===== config.mk =====
export PLATFORM = asap7
export DESIGN_NAME = ring_osc_freq_meter
export DESIGN_NICKNAME = d
export VERILOG_FILES = /design/src/rtl/ring_osc_freq_meter_pkg.sv /design/src/rtl/ring_osc_freq_meter_osc_sync_edge.sv /design/src/rtl/ring_osc_freq_meter.sv
export SDC_FILE = /design/constraint.sdc
export NUM_CORES = 1
export LEC_CHECK = 0
export CAP_MARGIN = 20
export CORE_MARGIN = 2.5
export CORE_UTILIZATION = 50
export CORNER = TC
export CTS_CLUSTER_DIAMETER = 5
export CTS_CLUSTER_SIZE = 14
export DETAILED_ROUTE_END_ITERATION = 10
export DONT_BUFFER_PORTS = 1
export PLACE_DENSITY_LB_ADDON = 0.12
export SYNTH_ARGS = -nofsm -noshare
export SYNTH_HDL_FRONTEND = slang
export SYNTH_SLANG_ARGS = --single-unit

===== constraint.sdc =====
# times in ps, capacitances in fF
create_clock -name clk -period 440 [get_ports clk]
set_input_delay 44 -clock clk [delete_from_list [all_inputs] [get_ports clk]]
set_output_delay 44 -clock clk [all_outputs]
set_load 0.5 [all_outputs]

===== src/rtl/ring_osc_freq_meter_pkg.sv =====
// Shared types and constants for the ring-oscillator frequency meter.
package ring_osc_freq_meter_pkg;

  typedef enum logic [1:0] {
    IDLE = 2'd0,
    ARM  = 2'd1,
    GATE = 2'd2,
    DONE = 2'd3
  } state_e;

  // Settling cycles after start so the synchroniser pipeline is clean before gating.
  localparam int ARM_LEN = 2;

endpackage


===== src/rtl/ring_osc_freq_meter_osc_sync_edge.sv =====
// Two-flop synchroniser followed by a rising-edge detector for one oscillator bit.
module osc_sync_edge (
  input  logic clk,
  input  logic rst_n,
  input  logic osc_i,
  output logic edge_o
);

  logic meta_q, sync_q, prev_q;

  always_ff @(posedge clk) begin
    if (!rst_n) begin
      meta_q <= 1'b0;
      sync_q <= 1'b0;
      prev_q <= 1'b0;
    end else begin
      meta_q <= osc_i;
      sync_q <= meta_q;
      prev_q <= sync_q;
    end
  end

  assign edge_o = sync_q & ~prev_q;

endmodule


===== src/rtl/ring_osc_freq_meter.sv =====
// Gated edge counter: counts rising edges of one selected oscillator over a
// power-of-two window of clk cycles and reports a saturating result.
module ring_osc_freq_meter
  import ring_osc_freq_meter_pkg::*;
#(
  parameter int CHANNELS      = 4,
  parameter int CNT_W         = 16,
  parameter int MIN_GATE_LOG2 = 8,
  parameter int GATE_SEL_W    = 3,
  localparam int SEL_W        = (CHANNELS > 1) ? $clog2(CHANNELS) : 1
) (
  input  logic                  clk,
  input  logic                  rst_n,
  input  logic [CHANNELS-1:0]   osc_in,
  input  logic [SEL_W-1:0]      chan_sel,
  input  logic [GATE_SEL_W-1:0] gate_sel,
  input  logic                  start,
  output logic                  busy,
  output logic                  done,
  output logic [CNT_W-1:0]      count,
  output logic                  overflow,
  input  logic [1:0]            byte_sel,
  output logic [7:0]            byte_out
);

  localparam int TMR_W = MIN_GATE_LOG2 + (1 << GATE_SEL_W);
  localparam logic [TMR_W-1:0] TMR_ONE = {{(TMR_W-1){1'b0}}, 1'b1};
  localparam logic [CNT_W-1:0] CNT_ONE = {{(CNT_W-1){1'b0}}, 1'b1};

  logic [CHANNELS-1:0] edge_vec;

  for (genvar g = 0; g < CHANNELS; g++) begin : g_sync
    osc_sync_edge u_sync (
      .clk    (clk),
      .rst_n  (rst_n),
      .osc_i  (osc_in[g]),
      .edge_o (edge_vec[g])
    );
  end

  state_e                state_q, state_d;
  logic [SEL_W-1:0]      chan_q, chan_d;
  logic [GATE_SEL_W-1:0] gsel_q, gsel_d;
  logic [TMR_W-1:0]      tmr_q, tmr_d;
  logic [CNT_W-1:0]      wcnt_q, wcnt_d;
  logic                  pend_q, pend_d;
  logic [CNT_W-1:0]      count_q, count_d;
  logic                  ovf_q, ovf_d;
  logic                  done_q, done_d;

  logic             sel_edge;
  logic [TMR_W-1:0] gate_len_m1;

  assign sel_edge    = edge_vec[chan_q];
  assign gate_len_m1 = (TMR_ONE << (MIN_GATE_LOG2 + int'(gsel_q))) - TMR_ONE;

  always_comb begin
    state_d = state_q;
    chan_d  = chan_q;
    gsel_d  = gsel_q;
    tmr_d   = tmr_q;
    wcnt_d  = wcnt_q;
    pend_d  = pend_q;
    count_d = count_q;
    ovf_d   = ovf_q;
    done_d  = 1'b0;
    case (state_q)
      IDLE: begin
        if (start) begin
          state_d = ARM;
          chan_d  = (32'(chan_sel) >= CHANNELS) ? '0 : chan_sel;
          gsel_d  = gate_sel;
          wcnt_d  = '0;
          pend_d  = 1'b0;
          tmr_d   = TMR_W'(ARM_LEN - 1);
        end
      end
      ARM: begin
        if (tmr_q == '0) begin
          state_d = GATE;
          tmr_d   = gate_len_m1;
        end else begin
          tmr_d = tmr_q - TMR_ONE;
        end
      end
      GATE: begin
        if (sel_edge) begin
          if (&wcnt_q) pend_d = 1'b1;
          else         wcnt_d = wcnt_q + CNT_ONE;
        end
        if (tmr_q == '0) state_d = DONE;
        else             tmr_d   = tmr_q - TMR_ONE;
      end
      DONE: begin
        // Result registers and the done pulse update together on leaving DONE.
        count_d = wcnt_q;
        ovf_d   = pend_q;
        done_d  = 1'b1;
        state_d = IDLE;
      end
      default: state_d = IDLE;
    endcase
  end

  always_ff @(posedge clk) begin
    if (!rst_n) begin
      state_q <= IDLE;
      chan_q  <= '0;
      gsel_q  <= '0;
      tmr_q   <= '0;
      wcnt_q  <= '0;
      pend_q  <= 1'b0;
      count_q <= '0;
      ovf_q   <= 1'b0;
      done_q  <= 1'b0;
    end else begin
      state_q <= state_d;
      chan_q  <= chan_d;
      gsel_q  <= gsel_d;
      tmr_q   <= tmr_d;
      wcnt_q  <= wcnt_d;
      pend_q  <= pend_d;
      count_q <= count_d;
      ovf_q   <= ovf_d;
      done_q  <= done_d;
    end
  end

  logic [31:0] cnt_ext;
  assign cnt_ext  = 32'(count_q);
  assign byte_out = cnt_ext[{byte_sel, 3'b000} +: 8];

  assign busy     = (state_q != IDLE);
  assign done     = done_q;
  assign count    = count_q;
  assign overflow = ovf_q;

endmodule


==> impl_metrics.ini <==
[synth]
synth_top_cell_by_area = DFFHQNx1
yosys-top-cells-count = DFFHQNx1, INVx1, OA211x2, NAND2x1, AND2x2
syn_nets = 430
synthAdderAreaFrac_pct = 0
ys_ff_latch = 70
synth.distinct_cells = 28
syn_area_per_cell_um2 = 0.1238
synth_top_area_share_pct = 39.64
synth_most_common_cell = DFFHQNx1
yosys.area_share.simple_pct = 28.74
yosys_warnings = 1
synth_xor_area_share_pct = 1.586
synth_comb_area_leader = simple AND/OR/NAND/NOR gates
synth_cells = 416
synthTopCellsByArea = DFFHQNx1, OA211x2, NAND2x1
yosysSeqAreaShare_pct = 39.64
netlist_area_um2 = 51.50
ys_async_sr_fraction_pct = 0
yosys_most_used_dff = DFFHQNx1
synth-compound-area-share_pct = 21.63

[final_layout]
drive_gt1_share_pct = 31.83
antenna_cells = 0
area_growth_pct = 6.369
fin_nets = 430
finalNonFillerCells = 493

[timing]
max_slew.worst_pin.slew_ps = 111.9
drv_slew = 0
skew_ps = 6.984
hold_viol = 0
fin_setup_tns_ps = 0
slew_headroom_pct = 65.04
rsz0062_at_grt = false
fin_ws_ps = 79.67
max_freq_mhz = 2775
setup_viol = 0
period_share_pct = 81.89
min_period_ps = 360.3

[floorplan]
rows = 36
dieArea_um2 = 229.5
ioPinCount = 41
core-area_um2 = 98.15
initial_core_util_pct = 52.47
die_y_um = 15.15
die_w_um = 15.15

[power_and_ir_drop]
p_leak_nw = 49.26
ir_worst_vdd_uv = 4352
power_density_nw_per_um2 = 14490

[setup_path]
crit_type = reg2reg
crit_arrival_ps = 412
crit_required_ps = 492
cp_max_fo = 8
cp_slowest_stage_delay_ps = 82
crit_top_cell = OR5x1
slowest_stage = OR5x1
start_kind = flop
critical_path.cell_chain = OR5x1 > OR5x1 > NOR3x2 > AND2x2 > OR2x2 > AO221x1
critPathCaptureType = flop

[clock_network]
htreeDepth = 3
clkLatencyLatePin_ps = 66
cts_tree = built
cts_resized = 0
clockRootBuffer = BUFx2
clk_pin_slew_ps = 41
cts_sinks = 70
cts_made_buffers = 9
cts_setup_buffers = 0
clockBufferDepth = 2

[status]
status = completed

[placement]
dpl.cell_count = 467
pre_cts_slack_ps = 87.98
hpwlAfterDp_um = 755.6
gp_congestion = 0.5786
io_buffers = 0

[drt]
initialDrtViolationCount = 169
drc = 0
via_per_inst = 7.207
m2_length_um = 415
dr.pass1.iters = 3
vias = 3553
wl_m3_um = 485
ant_nets = 0
m4RoutedLength_um = 117
postRouteWirelength_um = 1041
wl_per_cell_um = 2.112

[grt]
track_usage_pct = 5.436
grt_max_degree = 36
grt_pass1_wl_um = 1634
grt_overflow = 0
grt_pass1_vias = 3216

[flow_run]
maxCapViolations = 0

[min_path]
hold_class = in2reg
-- logic make-up (layout without fill, tap and decap cells) --
group,Yosys count,after routing
AO/OA/AOI/OAI,100,100
XOR/XNOR,5,5
buffers and inverters,82,87
flip-flops,70,70
AND/OR/NAND/NOR,159,159
-- worst max-delay path, delay by kind of cell (launching register included) --
kind            cells  cell delay [ps]
simple gates        5              237
flops               1               79
compound gates      1               28
-- final cells by class --
cell class / count / area, um2
Clock buffer: 12 / 1.648
Clock inverter: 4 / 0.3791
Fill cell: 515 / 43.38
Inverter: 59 / 2.581
Multi-Input combinational cell: 264 / 26.75
Sequential cell: 70 / 20.41
Tap cell: 72 / 2.100
Timing Repair Buffer: 12 / 0.9040
-- placed cells by master (no fill, tap or decap), drive strengths merged --
cell type / instances
OA211: 37
AND3: 23
OR2: 17
NAND2: 34
OR4: 9
AOI21: 5
NAND3: 1
AO221: 5
AOI22: 1
DFFHQN: 70
OAI21: 10
XNOR2: 5
OA31: 1
AND4: 17
OR3: 12
AO21: 18
AND2: 25
NOR2: 12
AO32: 3
INV: 63
OA21: 20
BUF: 24
NOR3: 1
OR5: 3
AND5: 5
-- power by group --
part           total, mW  leakage [nW]  switching, mW  internal, mW
logic              0.365          31.1          0.183         0.181
clock network      0.148          2.64         0.0738        0.0746
registers          0.281          15.5         0.0378         0.243
-- path summary, 6_finish.rpt --
check	start	to	slack (ps)	cells after the start
hold / removal	rst_n	g_sync[2].u_sync.sync_q	3	2
hold reg to reg	g_sync[2].u_sync.meta_q	g_sync[2].u_sync.sync_q	48	1
setup reg to reg	wcnt_q[0]	wcnt_q[14]	80	6
setup / recovery	wcnt_q[0]	wcnt_q[14]	80	6
-- registers in the layout, indices dropped and copies added (netlist names) --
register,count
tmr_q,16
count,16
overflow,1
state_q,2
chan_q,2
g_sync.u_sync.prev_q,4
wcnt_q,16
pend_q,1
done,1
gsel_q,3
g_sync.u_sync.meta_q,4
g_sync.u_sync.sync_q,4
-- metrics by stage --
| stage | total power [mW] | util (%) | instance area, um2 | hold slack, ps |
|---|---|---|---|---|
| finish | 0.7936 | 55.81 | 54.78 | 2.820 |
| global route | 0.8233 | 55.81 | 54.78 | 0.9413 |
| CTS | 0.7962 | 55.81 | 54.78 | 2.465 |
| detailed placement | 0.6512 | 53.00 | 52.02 | 49.58 |
| global placement | 0.6488 | 53.00 | 52.02 | 49.44 |
| floorplan | 0.6273 | - | 51.50 | 48.86 |
-- per-layer routing --
metal  track usage [%]  up-vias  share of wire, %
M7                   0        -                 0
M6                   0        0                 0
M5               1.150        0               2.2
M4               2.807       29                11
M2               12.00     1896                40
M1                   -     1434                 -
M3               10.49      194                47
-- timing repair --
| item | CTS | global route |
|---|---|---|
| setup endpoints to repair | 0 | 0 |
| hold endpoints to repair | 32 | 0 |
| hold buffers | 10 | 0 |
No activity file was read; power rests on OpenSTA's default activity.
